--- src/rtl/tc_force_seq.sv ---
`timescale 1ns/1ps
`default_nettype none
// ============================================================================
// tc_force_seq : queued force/probe sequencer (FIFO -> force -> capture -> gap)
// Rev 1.0
// ============================================================================
module tc_force_seq #(
  parameter int W     = 8,
  parameter int DEPTH = 4
) (
  input  logic         clk,
  input  logic         rst,
  input  logic         cmd_valid,
  output logic         cmd_ready,
  input  logic [W-1:0] cmd_val,
  input  logic [15:0]  cmd_hold,
  input  logic [7:0]   cmd_gap,
  output logic         force_en,
  output logic [W-1:0] force_val,
  input  logic [W-1:0] probe_in,
  output logic         rsp_valid,
  input  logic         rsp_ready,
  output logic [W-1:0] rsp_data,
  output logic         busy
);

  localparam int ADDR_W = $clog2(DEPTH);
  localparam int CNT_W  = $clog2(DEPTH + 1);
  localparam logic [CNT_W-1:0] FULL_CNT = CNT_W'(DEPTH);

  typedef enum logic [1:0] {
    S_IDLE    = 2'd0,
    S_FORCE   = 2'd1,
    S_CAPTURE = 2'd2,
    S_GAP     = 2'd3
  } state_t;

  state_t state_q, state_d;

  logic [W-1:0]      mem_val_q  [DEPTH];
  logic [15:0]       mem_hold_q [DEPTH];
  logic [7:0]        mem_gap_q  [DEPTH];
  logic [ADDR_W-1:0] wr_ptr_q, wr_ptr_d, rd_ptr_q, rd_ptr_d;
  logic [CNT_W-1:0]  count_q, count_d;

  logic [15:0]  hold_q, hold_d;
  logic [7:0]   gap_q, gap_d;
  logic [W-1:0] val_q, val_d;
  logic [W-1:0] cap_q, cap_d;
  logic [W-1:0] rsp_data_q, rsp_data_d;
  logic         rsp_valid_q, rsp_valid_d;

  logic push, pop, empty, full, slot_free;

  assign empty     = (count_q == '0);
  assign full      = (count_q == FULL_CNT);
  assign cmd_ready = !rst && !full;
  assign push      = cmd_valid && cmd_ready;
  assign slot_free = !rsp_valid_q || rsp_ready;

  assign wr_ptr_d = push ? wr_ptr_q + ADDR_W'(1) : wr_ptr_q;
  assign rd_ptr_d = pop  ? rd_ptr_q + ADDR_W'(1) : rd_ptr_q;
  assign count_d  = count_q + CNT_W'(push) - CNT_W'(pop);

  assign busy      = (state_q != S_IDLE) || !empty;
  assign rsp_valid = rsp_valid_q;
  assign rsp_data  = rsp_data_q;

  always_comb begin
    state_d     = state_q;
    hold_d      = hold_q;
    gap_d       = gap_q;
    val_d       = val_q;
    cap_d       = cap_q;
    rsp_data_d  = rsp_data_q;
    rsp_valid_d = rsp_valid_q && !rsp_ready;
    pop         = 1'b0;
    force_en    = 1'b0;
    force_val   = '0;
    case (state_q)
      S_IDLE: begin
        if (!empty) begin
          pop     = 1'b1;
          hold_d  = (mem_hold_q[rd_ptr_q] == 16'd0) ? 16'd1 : mem_hold_q[rd_ptr_q];
          val_d   = mem_val_q[rd_ptr_q];
          gap_d   = mem_gap_q[rd_ptr_q];
          state_d = S_FORCE;
        end
      end
      S_FORCE: begin
        force_en  = 1'b1;
        force_val = val_q;
        // Probe is sampled at the edge closing the last forced cycle
        if (hold_q == 16'd1) begin
          cap_d   = probe_in;
          state_d = S_CAPTURE;
        end else begin
          hold_d = hold_q - 16'd1;
        end
      end
      S_CAPTURE: begin
        if (slot_free) begin
          rsp_data_d  = cap_q;
          rsp_valid_d = 1'b1;
          state_d     = (gap_q != 8'd0) ? S_GAP : S_IDLE;
        end
      end
      S_GAP: begin
        gap_d = gap_q - 8'd1;
        if (gap_q <= 8'd1) begin
          state_d = S_IDLE;
        end
      end
      default: state_d = S_IDLE;
    endcase
  end

  always_ff @(posedge clk) begin
    if (rst) begin
      state_q     <= S_IDLE;
      wr_ptr_q    <= '0;
      rd_ptr_q    <= '0;
      count_q     <= '0;
      hold_q      <= '0;
      gap_q       <= '0;
      val_q       <= '0;
      cap_q       <= '0;
      rsp_data_q  <= '0;
      rsp_valid_q <= 1'b0;
    end else begin
      state_q     <= state_d;
      wr_ptr_q    <= wr_ptr_d;
      rd_ptr_q    <= rd_ptr_d;
      count_q     <= count_d;
      hold_q      <= hold_d;
      gap_q       <= gap_d;
      val_q       <= val_d;
      cap_q       <= cap_d;
      rsp_data_q  <= rsp_data_d;
      rsp_valid_q <= rsp_valid_d;
    end
  end

  // Storage needs no reset: a flush only rewinds the pointers and count
  always_ff @(posedge clk) begin
    if (push) begin
      mem_val_q[wr_ptr_q]  <= cmd_val;
      mem_hold_q[wr_ptr_q] <= cmd_hold;
      mem_gap_q[wr_ptr_q]  <= cmd_gap;
    end
  end

endmodule
`default_nettype wire

--- config.mk ---
export PLATFORM = asap7
export DESIGN_NAME = tc_force_seq
export DESIGN_NICKNAME = d
export VERILOG_FILES = /design/src/rtl/tc_force_seq.sv
export SDC_FILE = /design/constraint.sdc
export NUM_CORES = 1
export LEC_CHECK = 0
export ABC_CLOCK_PERIOD_IN_PS = 290
export BUFFER_PORTS_ARGS = -buffer_cell BUFx4_ASAP7_75t_R
export CORE_UTILIZATION = 38
export CORNER = BC
export CTS_BUF_LIST = BUFx4_ASAP7_75t_R
export DETAILED_ROUTE_END_ITERATION = 7
export HOLD_SLACK_MARGIN = 12.0
export PLACE_DENSITY = 0.55
export SYNTH_ARGS = -nofsm -noshare
export SYNTH_HDL_FRONTEND = slang
export SYNTH_SLANG_ARGS = --single-unit
--- constraint.sdc ---
# times in ps, capacitances in fF
create_clock -name clk -period 290 [get_ports clk]
set_input_delay 43.5 -clock clk [delete_from_list [all_inputs] [get_ports clk]]
set_output_delay 43.5 -clock clk [all_outputs]
set_load 5 [all_outputs]
==> results of run 1 <==
==> layout by cell type (no fill, tap or decap), types with 2 or more instances in the layout <==
master                    count
INVx6_ASAP7_75t_R             2
NAND2x2_ASAP7_75t_R           2
OR3x1_ASAP7_75t_R            18
DFFHQNx2_ASAP7_75t_R          2
INVx5_ASAP7_75t_R             2
AOI211x1_ASAP7_75t_R          4
BUFx2_ASAP7_75t_R            82
BUFx4_ASAP7_75t_R            81
NOR2x1_ASAP7_75t_R          152
DFFHQNx1_ASAP7_75t_R        186
BUFx3_ASAP7_75t_R            15
AND3x1_ASAP7_75t_R           19
AND4x1_ASAP7_75t_R            5
AO21x1_ASAP7_75t_R          162
INVx3_ASAP7_75t_R             2
AOI21x1_ASAP7_75t_R          20
OR2x2_ASAP7_75t_R            12
CKINVDCx6p67_ASAP7_75t_R      2
AND2x2_ASAP7_75t_R           20
AND3x2_ASAP7_75t_R            4
OA211x2_ASAP7_75t_R          79
OAI22x1_ASAP7_75t_R           2
NAND3x1_ASAP7_75t_R           2
XNOR2x2_ASAP7_75t_R           8
OR4x1_ASAP7_75t_R             7
INVx4_ASAP7_75t_R             4
OA21x2_ASAP7_75t_R           31
INVx1_ASAP7_75t_R            84
CKINVDCx5p33_ASAP7_75t_R      3
BUFx6f_ASAP7_75t_R            9
NAND2x1_ASAP7_75t_R          79
OAI21x1_ASAP7_75t_R          11
==> Yosys cell counts, types with 2 or more instances <==
master | instances | share of area [%]
NOR2x1_ASAP7_75t_R | 152 | 10
NAND3x1_ASAP7_75t_R | 2 | 0.25
NAND2x1_ASAP7_75t_R | 79 | 5.4
OR3x1_ASAP7_75t_R | 18 | 1.2
BUFx3_ASAP7_75t_R | 9 | 0.61
NAND2x2_ASAP7_75t_R | 2 | 0.23
XNOR2x2_ASAP7_75t_R | 8 | 1.0
OAI22x1_ASAP7_75t_R | 2 | 0.23
INVx1_ASAP7_75t_R | 84 | 2.9
AND2x2_ASAP7_75t_R | 20 | 1.4
OR4x1_ASAP7_75t_R | 7 | 0.56
AOI211x1_ASAP7_75t_R | 4 | 0.55
AND4x1_ASAP7_75t_R | 5 | 0.40
OA21x2_ASAP7_75t_R | 31 | 2.5
INVx2_ASAP7_75t_R | 2 | 0.091
AOI21x1_ASAP7_75t_R | 20 | 1.8
BUFx6f_ASAP7_75t_R | 16 | 1.8
BUFx2_ASAP7_75t_R | 38 | 2.2
OAI21x1_ASAP7_75t_R | 11 | 1.0
OR2x2_ASAP7_75t_R | 12 | 0.82
BUFx4f_ASAP7_75t_R | 2 | 0.18
OA211x2_ASAP7_75t_R | 79 | 7.2
AND3x1_ASAP7_75t_R | 23 | 1.6
AO21x1_ASAP7_75t_R | 162 | 11
DFFHQNx1_ASAP7_75t_R | 188 | 43
==> critical path, stage by stage, from the launching register on <==
cell                  delay, ps
DFFHQNx2_ASAP7_75t_R         57
INVx1_ASAP7_75t_R            20
NAND2x2_ASAP7_75t_R          19
BUFx3_ASAP7_75t_R            23
NOR2x1_ASAP7_75t_R           11
BUFx4_ASAP7_75t_R            23
==> sequential cells by signal, summed over array words and instances (netlist names), named ones only <==
name and flops:
cap_q 8, count_q 3, gap_q 8, hold_q 16
mem_gap_q 32, mem_hold_q 64, mem_val_q 32, rd_ptr_q 2
rsp_data 8, rsp_valid 1, state_q 2, val_q 8
wr_ptr_q 2
==> per-stage QoR <==
step	hold WS, ps	setup WS, ps
2_1_floorplan	40.4	48.1
3_3_place_gp	41.7	49.3
3_5_place_dp	41.7	46.5
4_1_cts	12.1	7.88
5_1_grt	12.0	18.4
6_report	14.7	30.9
==> where the power goes <==
group          total [mW]  switching, mW  internal (mW)
logic                2.13          0.967           1.16
registers            1.98          0.331           1.65
clock network       0.598          0.404          0.193
total                4.71           1.70           3.01
==> routing by layer <==
metal	up-vias	wire [um]	track usage [%]
M6	0	0	0
M5	0	48	1.77
M3	276	1010	12.3
M1	3561	-	-
M7	-	0	0
M2	4633	1200	19.7
M4	43	138	1.68
==> worst min-delay path by stage <==
| stage | slack (ps) | end | cells after the start |
|---|---|---|---|
| 6_report | 15 | mem_hold_q[0][1]$_DFFE_PP_ | 3 |
| 5_1_grt | 12 | mem_hold_q[0][1]$_DFFE_PP_ | 3 |
| 4_1_cts | 12 | mem_val_q[2][0]$_DFFE_PP_ | 3 |
| 3_5_place_dp | 42 | val_q[0]$_SDFFE_PP0P_ | 1 |
| 3_3_place_gp | 42 | val_q[4]$_SDFFE_PP0P_ | 1 |
| 2_1_floorplan | 40 | val_q[0]$_SDFFE_PP0P_ | 1 |
==> final cells by class <==
class | instances | area (um^2) | share of cell area, %
multi-input combinational | 651 | 63.2 | 43.4
sequential | 188 | 54.9 | 37.7
timing repair buffer | 169 | 15.0 | 10.3
tap | 134 | 3.91 | 2.69
inverter | 87 | 3.88 | 2.67
clock inverter | 14 | 2.77 | 1.90
clock buffer | 18 | 1.84 | 1.26
==> cells by family after synthesis <==
family | after synthesis | share of synthesized area (%)
simple gates | 327 | 23.1
xor+xnor | 9 | 1.13
flops | 188 | 42.8
compound gates | 314 | 24.8
buf+inv | 153 | 7.99
fa+ha+maj | 1 | 0.159
==> timing repair <==
item                                    CTS  global route
pin swaps                                 0             1
resized for setup                         2             0
hold buffers                             76             6
setup buffers                             0             2
endpoints found under the setup margin    1             1
endpoints found under the hold margin   137            10
==> impl_metrics.tcl, run 1 <==
set metrics [dict create \
    setup.worst_path.start "state_q[0]$_SDFFE_PP0P_" \
    relSlewSlack_pct 68.9 \
    initial_utilization_pct 38.7 \
    critical_path.reg2reg.endpoint "hold_q[0]$_SDFFE_PP0P_" \
    drv_slew 0 \
    fill_cells 1659 \
    ys_async_sr_fraction_pct 0 \
    cts_max_level 4 \
    drtAntennaViolNets 0 \
    fin_total_pwr_mw 4.71 \
    route.detailed.drc 0 \
    placement.cell_area_um2 135 \
    clock_latency_ps 62 \
    portBuffers 63 \
    place_inst 1145 \
    cap_viol_max_count 0 \
    nNetsFinal 1159 \
    antennaDiodeCount 0 \
    drc_marker_count_from_the_first_detailed_route_iteration 178 \
    synth_fp_nets 1037 \
    power.ir.vdd_worst_uv 5500 \
    worst_setup_hold_path_clk_slew_ps 29 \
    grt_first_pass_wirelength_um 3850 \
    hold_violations 0 \
    timing.critical_path.arrival_ps 216 \
    static-leakage-power_nw 89.2 \
    yosys.cell_types.count 41 \
    wl_per_cell_um 1.90 \
    cts_num_sinks 188 \
    unrepaired_setup_endpoints_after_global_routing "false" \
    cts_made_buffers 17 \
    grt_remaining_overflow 0 \
    groute.usage.overall_pct 7.21 \
    utilization_pct 43.9 \
    top_level_ports 64 \
    critical_path_class "reg2out" \
    grt_start_max_net_pins 46 \
    ys_seq_area_share_pct 42.8 \
    dominant_register_cell_in_the_synthesized_netlist "DFFHQNx1_ASAP7_75t_R" \
    synth_area_um2 128 \
    layout-drive-gt1-share_pct 32.7 \
    detail_route.vias_per_cell 6.75 \
    cts_tree "built" \
    max_slew.worst_pin.slew_ps 99.5 \
    postSynthAreaPerCell_um2 0.129 \
    finalWorstPathRequiredPeriod_ps 259 \
    finish.instance_area_um2 145 \
    fp.dieW_um 20.4 \
    cts-root-to-sink-buffers 2 \
    grt_pass1_vias 7738 \
    core_area_um2 331 \
    timing.hold.worst.start "cmd_hold[1]" \
    critical_path_fanout_max 9 \
    powerDensity_nw_per_um2 32400 \
    worst-endpoint-required_ps 247 \
    place.gp.congestion 0.533 \
    synthesis.instances 992 \
    timing.clock.skew_ps 6.92 \
    postSynthRegisterBits 188 \
    final_min_period_over_clock_period_pct 89.3 \
    r2r_slack_ps 46 \
    cp-start-kind "flip-flop" \
    tns_ps 0 \
    max_clock_freq_mhz 3860 \
    run_status "completed" \
    floorplan.die_area_um2 415 \
    rr_worst_depth 7 \
    placement_rows 67 \
    yosysWarnings 1 \
    cell_at_the_root_of_the_clock_tree "BUFx4_ASAP7_75t_R" \
    timing.critical_path.to_type "output pin" \
    setup_viol_count_final 0 \
    layout.cells.non_filler 1261 \
    postRouteWirelength_um 2400 \
    first_pass_detailed_route_iteration_total 4 \
    via_count 8513 \
    die-height_um 20.4 \
    detailed_place_hpwl_um 1600 \
    areaGrowthSynthToFinish_pct 13.5 \
    timing.critical_path.to "force_val[3]" \
    hold_path_class "in2reg" \
]
Note: power is estimated with default switching activity, not from simulation.
==> run 2, diff against run 1 <==
CORE_UTILIZATION = 30   (was 38)
PLACE_DENSITY = 0.46   (was 0.55)
REMOVE_ABC_BUFFERS = 1   (was not set)
==> run 2 against run 1 <==
Net effect:
- maximum frequency is 5.3% lower
- combinational power about the same
- clock skew shrank 1.5 ps
- utilization decreased by 9.8 points
- wire length up 9.2%
- sequential cell count unchanged
- cell count grew 1.4%
- setup slack worse by 15 ps
- critical path type unchanged
- critical endpoint is now force_en
- non-clock buffer count unchanged
- critical path depth down 1
- die area rose by 24%
==> impl_metrics.tcl, run 2 (same netlist as run 1, synthesis figures left out) <==
set metrics [dict create \
    via_count 8497 \
    max_clock_freq_mhz 3650 \
    clock_latency_ps 60 \
    layout-drive-gt1-share_pct 32.8 \
    worst_setup_hold_path_clk_slew_ps 24 \
    final_min_period_over_clock_period_pct 94.4 \
    finish.instance_area_um2 144 \
    power.ir.vdd_worst_uv 5680 \
    place_inst 1165 \
    largest_register_ffs 64 \
    grt_pass1_vias 7758 \
    critical_path_class "reg2out" \
    floorplan.die_area_um2 514 \
    layout.cells.most_common_list "DFFHQNx1_ASAP7_75t_R, AO21x1_ASAP7_75t_R, NOR2x1_ASAP7_75t_R" \
    switching_share_pct 35.5 \
    static-leakage-power_nw 89.0 \
    cts_max_level 4 \
    cts_made_buffers 17 \
    cts-root-to-sink-buffers 2 \
    unrepaired_setup_endpoints_after_global_routing "false" \
    postRouteWirelength_um 2620 \
    initial_utilization_pct 30.3 \
    top_level_ports 64 \
    cts_num_sinks 188 \
    relSlewSlack_pct 67.4 \
    grt_remaining_overflow 0 \
    hold_path_class "in2reg" \
    wl_per_cell_um 2.05 \
    core_area_um2 423 \
    placement.cell_area_um2 135 \
    grt_first_pass_wirelength_um 4070 \
    cell_at_the_root_of_the_clock_tree "BUFx4_ASAP7_75t_R" \
    place.gp.congestion 0.533 \
    share_clk_of_total_power_pct 11.7 \
    drv_slew 0 \
    run_status "completed" \
    layout.cells.non_filler 1279 \
    cts_tree "built" \
    hold_violations 0 \
    areaGrowthSynthToFinish_pct 12.6 \
    netSwitchingPower_mw 1.65 \
    drc_marker_count_from_the_first_detailed_route_iteration 164 \
    largest-register "mem_hold_q" \
    detail_route.vias_per_cell 6.64 \
    nNetsFinal 1159 \
    timing.clock.skew_ps 5.45 \
    timing.critical_path.to_type "output pin" \
    drtAntennaViolNets 0 \
    detailed_place_hpwl_um 1710 \
    groute.usage.overall_pct 6.32 \
    powerDensity_nw_per_um2 32300 \
    cap_viol_max_count 0 \
    grt_start_max_net_pins 46 \
    critical-path-max-stage-delay_ps 58 \
    finalWorstSetupSlack_ps 16.3 \
    fill_cells 2104 \
    cp_slowest_cell "DFFHQNx2_ASAP7_75t_R" \
    critical_path_fanout_max 17 \
    biggestRegsByFlops "mem_hold_q (64), mem_gap_q (32), mem_val_q (32)" \
    die-height_um 22.7 \
    first_pass_detailed_route_iteration_total 6 \
    portBuffers 63 \
    power.combinational.fraction_pct 45.9 \
    worst-endpoint-required_ps 247 \
    tns_ps 0 \
    final_common_cell "DFFHQNx1_ASAP7_75t_R" \
    cp-start-kind "flip-flop" \
    pre_cts_ws_ps 34.2 \
    cellInternalPower_mw 3.01 \
    setup_viol_count_final 0 \
    power.sequential.fraction_pct 42.4 \
    finalWorstPathRequiredPeriod_ps 274 \
    max_slew.worst_pin.slew_ps 104 \
    fp.dieW_um 22.7 \
    route.detailed.drc 0 \
    timing.critical_path.cells "NAND2x2 > BUFx3 > INVx3 > BUFx4" \
    timing.critical_path.arrival_ps 230 \
    antennaDiodeCount 0 \
    placement_rows 76 \
]
==> run 2: cell count changes in the layout (fill, tap and decap cells not counted), sizes merged <==
cell / delta
BUF: +2
CKINVDC: -6
INV: +4
==> run 2: final timing paths <==
path	start	end	slack, ps	depth (start not counted)
worst max-delay path	state_q[1]$_SDFFE_PP0P_	force_en	16	4
worst min-delay path	probe_in[0]	cap_q[0]$_SDFFE_PP0P_	19	3
worst max register to register	hold_q[7]$_SDFFE_PP0P_	hold_q[13]$_SDFFE_PP0P_	42	6
worst min register to register	val_q[4]$_SDFFE_PP0P_	val_q[4]$_SDFFE_PP0P_	43	1
==> run 2: cell type report <==
| type | count | area (um^2) | area share [%] |
|---|---|---|---|
| clock buffer | 20 | 2.04 | 1.41 |
| clock inverter | 12 | 0.948 | 0.656 |
| inverter | 87 | 3.88 | 2.69 |
| multi-input combinational | 651 | 63.2 | 43.8 |
| sequential | 188 | 54.9 | 38.0 |
| tap | 152 | 4.43 | 3.07 |
| timing repair buffer | 169 | 15.0 | 10.4 |
==> run 2: through the flow <==
stage                     total power [mW]  util (%)  hold slack [ps]
after floorplan                       3.88         -             38.2
after global placement                4.14      32.0             42.7
after detailed placement              4.14      32.0             42.3
after CTS                             4.69      33.9             12.1
after global routing                  4.85      34.1             12.0
final                                 4.66      34.1             19.3
==> run 2: power by group through the flow <==
stage	Combinational (mW)	Clock (mW)	Sequential, mW
global placement	2.11	0	2.03
global route	2.25	0.592	2.00
detailed placement	2.11	0	2.02
finish	2.14	0.546	1.97
CTS	2.15	0.565	1.98
floorplan	1.83	0	2.04
==> run 2: what timing repair did <==
action / 4_1_cts / 5_1_grt
setup endpoints to repair: 1 / 1
gates resized for setup: 3 / 0
hold endpoints to repair: 137 / 23
hold buffers: 71 / 8
setup buffers: 1 / 2
==> run 2: routing by layer <==
metal / track usage [%] / routed length (um) / part of all wire [%]
M3: 11.4 / 1150 / 44
M2: 16.3 / 1300 / 50
M5: 1.73 / 56 / 2.1
M4: 1.59 / 114 / 4.4
M6: 0 / 0 / 0
M7: 0 / 0 / 0
==> run 2: worst max-delay path, delay by kind of cell (launching register included) <==
kind | cells | cell delay (ps)
flip-flops | 1 | 58
buffers and inverters | 3 | 81
AND/OR/NAND/NOR | 1 | 23
==> run 3, diff against run 2 <==
ABC_CLOCK_PERIOD_IN_PS = not set   (was 290)
CORE_MARGIN = 1   (was not set)
PLACE_DENSITY = 0.48   (was 0.46)
clock period = 230 ps   (was 290 ps; I/O delays follow)
==> run 3 against run 2 <==
Net effect:
- cell count increased by 2.7%
- global-route usage increased by 0.14 points
- critical path depth increased by 2
- power increased by 29%
- combinational power increased by 34%
- setup slack got worse by 11 ps
- register-to-register slack got worse by 37 ps
- worst hold slack got worse by 1.2 ps
- critical endpoint is now hold_q[5]$_SDFFE_PP0P_
==> impl_metrics.tcl, run 3 (same netlist as run 1, synthesis figures left out) <==
set metrics [dict create \
    run_status "completed" \
    timing.clock.skew_ps 5.23 \
    cp-start-kind "flip-flop" \
    hold_violations 0 \
    m2Wirelength_um 1250 \
    route.detailed.drc 0 \
    max_slew.worst_pin.slew_ps 92.2 \
    m4RoutedLength_um 110 \
    wl_per_cell_um 2.00 \
    detail_route.vias_per_cell 6.54 \
    grt_pass1_vias 8065 \
    max_clock_freq_mhz 4460 \
    fp.dieW_um 22.7 \
    timing.critical_path.arrival_ps 284 \
    cts-root-to-sink-buffers 2 \
    critical_path_fanout_max 21 \
    groute.usage.overall_pct 6.46 \
    pre_cts_ws_ps 7.80 \
    nNetsFinal 1195 \
    initial_utilization_pct 30.3 \
    floorplan.die_area_um2 514 \
    detailed_place_hpwl_um 1800 \
    first_pass_detailed_route_iteration_total 4 \
    fill_cells 2132 \
    final_common_cell "DFFHQNx1_ASAP7_75t_R" \
    finalWorstPathRequiredPeriod_ps 224 \
    power.ir.vdd_worst_uv 9870 \
    drtAntennaViolNets 0 \
    unrepaired_setup_endpoints_after_global_routing "true" \
    core_area_um2 423 \
    detailroute.wirelength.m3_um 1210 \
    hold_path_class "in2reg" \
    cts_num_sinks 188 \
    portBuffers 63 \
    static-leakage-power_nw 93.4 \
    cts_max_level 4 \
    worst_setup_hold_path_clk_slew_ps 24 \
    setup_viol_count_final 0 \
    fin_total_pwr_mw 6.03 \
    layout-drive-gt1-share_pct 35.0 \
    drv_slew 0 \
    via_count 8599 \
    grt_start_max_net_pins 46 \
    biggestRegsByFlops "mem_hold_q (64), mem_gap_q (32), mem_val_q (32)" \
    cell_at_the_root_of_the_clock_tree "BUFx4_ASAP7_75t_R" \
    timing.critical_path.to_type "flip-flop" \
    die-height_um 22.7 \
    place.gp.congestion 0.547 \
    grt_remaining_overflow 0 \
    antennaDiodeCount 0 \
    powerDensity_nw_per_um2 40600 \
    cap_viol_max_count 0 \
    drc_marker_count_from_the_first_detailed_route_iteration 188 \
    areaGrowthSynthToFinish_pct 15.7 \
    holdWs_ps 18.1 \
    multiInputGateArea_um2 63.4 \
    cts_made_buffers 17 \
    top_level_ports 64 \
    clock_latency_ps 60 \
    critical_path_class "reg2reg" \
    grt_first_pass_wirelength_um 4200 \
    layout.cells.most_common_list "DFFHQNx1_ASAP7_75t_R, AO21x1_ASAP7_75t_R, NOR2x1_ASAP7_75t_R" \
    worst-endpoint-required_ps 289 \
    finalWorstSetupSlack_ps 5.75 \
    relSlewSlack_pct 71.2 \
    final_min_period_over_clock_period_pct 97.5 \
    placement_rows 76 \
    seq_area_um2 54.9 \
    largest-register "mem_hold_q" \
    postRouteWirelength_um 2620 \
    largest_register_ffs 64 \
    cts_tree "built" \
]
==> run 3: area by class of cell <==
type | count | area share [%]
clock buffer | 20 | 1.38
clock inverter | 11 | 0.737
inverter | 87 | 2.63
multi-input combinational | 651 | 42.7
sequential | 188 | 37.0
tap | 152 | 2.99
timing repair buffer | 205 | 12.6
==> run 3: critical path, cell delays in order, from the launching register on <==
cell and delay [ps]:
DFFHQNx1_ASAP7_75t_R 45, AND3x1_ASAP7_75t_R 25, AND5x2_ASAP7_75t_R 35, AO21x2_ASAP7_75t_R 24, NAND2x2_ASAP7_75t_R 27, OA211x2_ASAP7_75t_R 43
OA21x2_ASAP7_75t_R 17
==> run 3: report_power, final <==
| part | internal [mW] | switching, mW | total, mW |
|---|---|---|---|
| Clock | 0.235 | 0.448 | 0.683 |
| Sequential | 2.08 | 0.395 | 2.48 |
| Combinational | 1.59 | 1.28 | 2.87 |
==> run 3: path summary, 6_finish.rpt <==
path                                        startpoint                   endpoint  slack (ps)  cells after the start
worst max-delay path            hold_q[6]$_SDFFE_PP0P_     hold_q[5]$_SDFFE_PP0P_           6                      6
worst min register to register   val_q[4]$_SDFFE_PP0P_      val_q[4]$_SDFFE_PP0P_          42                      1
worst min-delay path                        cmd_val[7]  mem_val_q[1][7]$_DFFE_PP_          18                      4
worst max register to register  hold_q[6]$_SDFFE_PP0P_     hold_q[5]$_SDFFE_PP0P_           6                      6
==> run 3: metrics by stage <==
step	TNS, ps	instance area, um^2	util (%)	cells
finish	0	148	35.1	1314
global route	-16.1	148	35.1	1314
CTS	0	148	35.0	1313
detailed placement	0	138	32.6	1193
global placement	0	138	32.6	1193
floorplan	-16086	122	-	926
==> run 3: metal layers <==
| layer | GRT usage [%] | vias up | part of all wire [%] |
|---|---|---|---|
| M1 | - | 3632 | - |
| M2 | 16.0 | 4699 | 48 |
| M3 | 12.1 | 220 | 46 |
| M4 | 1.84 | 48 | 4.2 |
| M5 | 1.61 | 0 | 2.3 |
| M6 | 0 | 0 | 0 |
| M7 | 0 | - | 0 |
==> run 3: timing repair <==
action                     4_1_cts  5_1_grt
setup buffers                    7        1
pin swaps                        1        1
setup endpoints to repair       10       10
resized for setup                5       12
hold buffers                    82        0
hold endpoints to repair       139        0
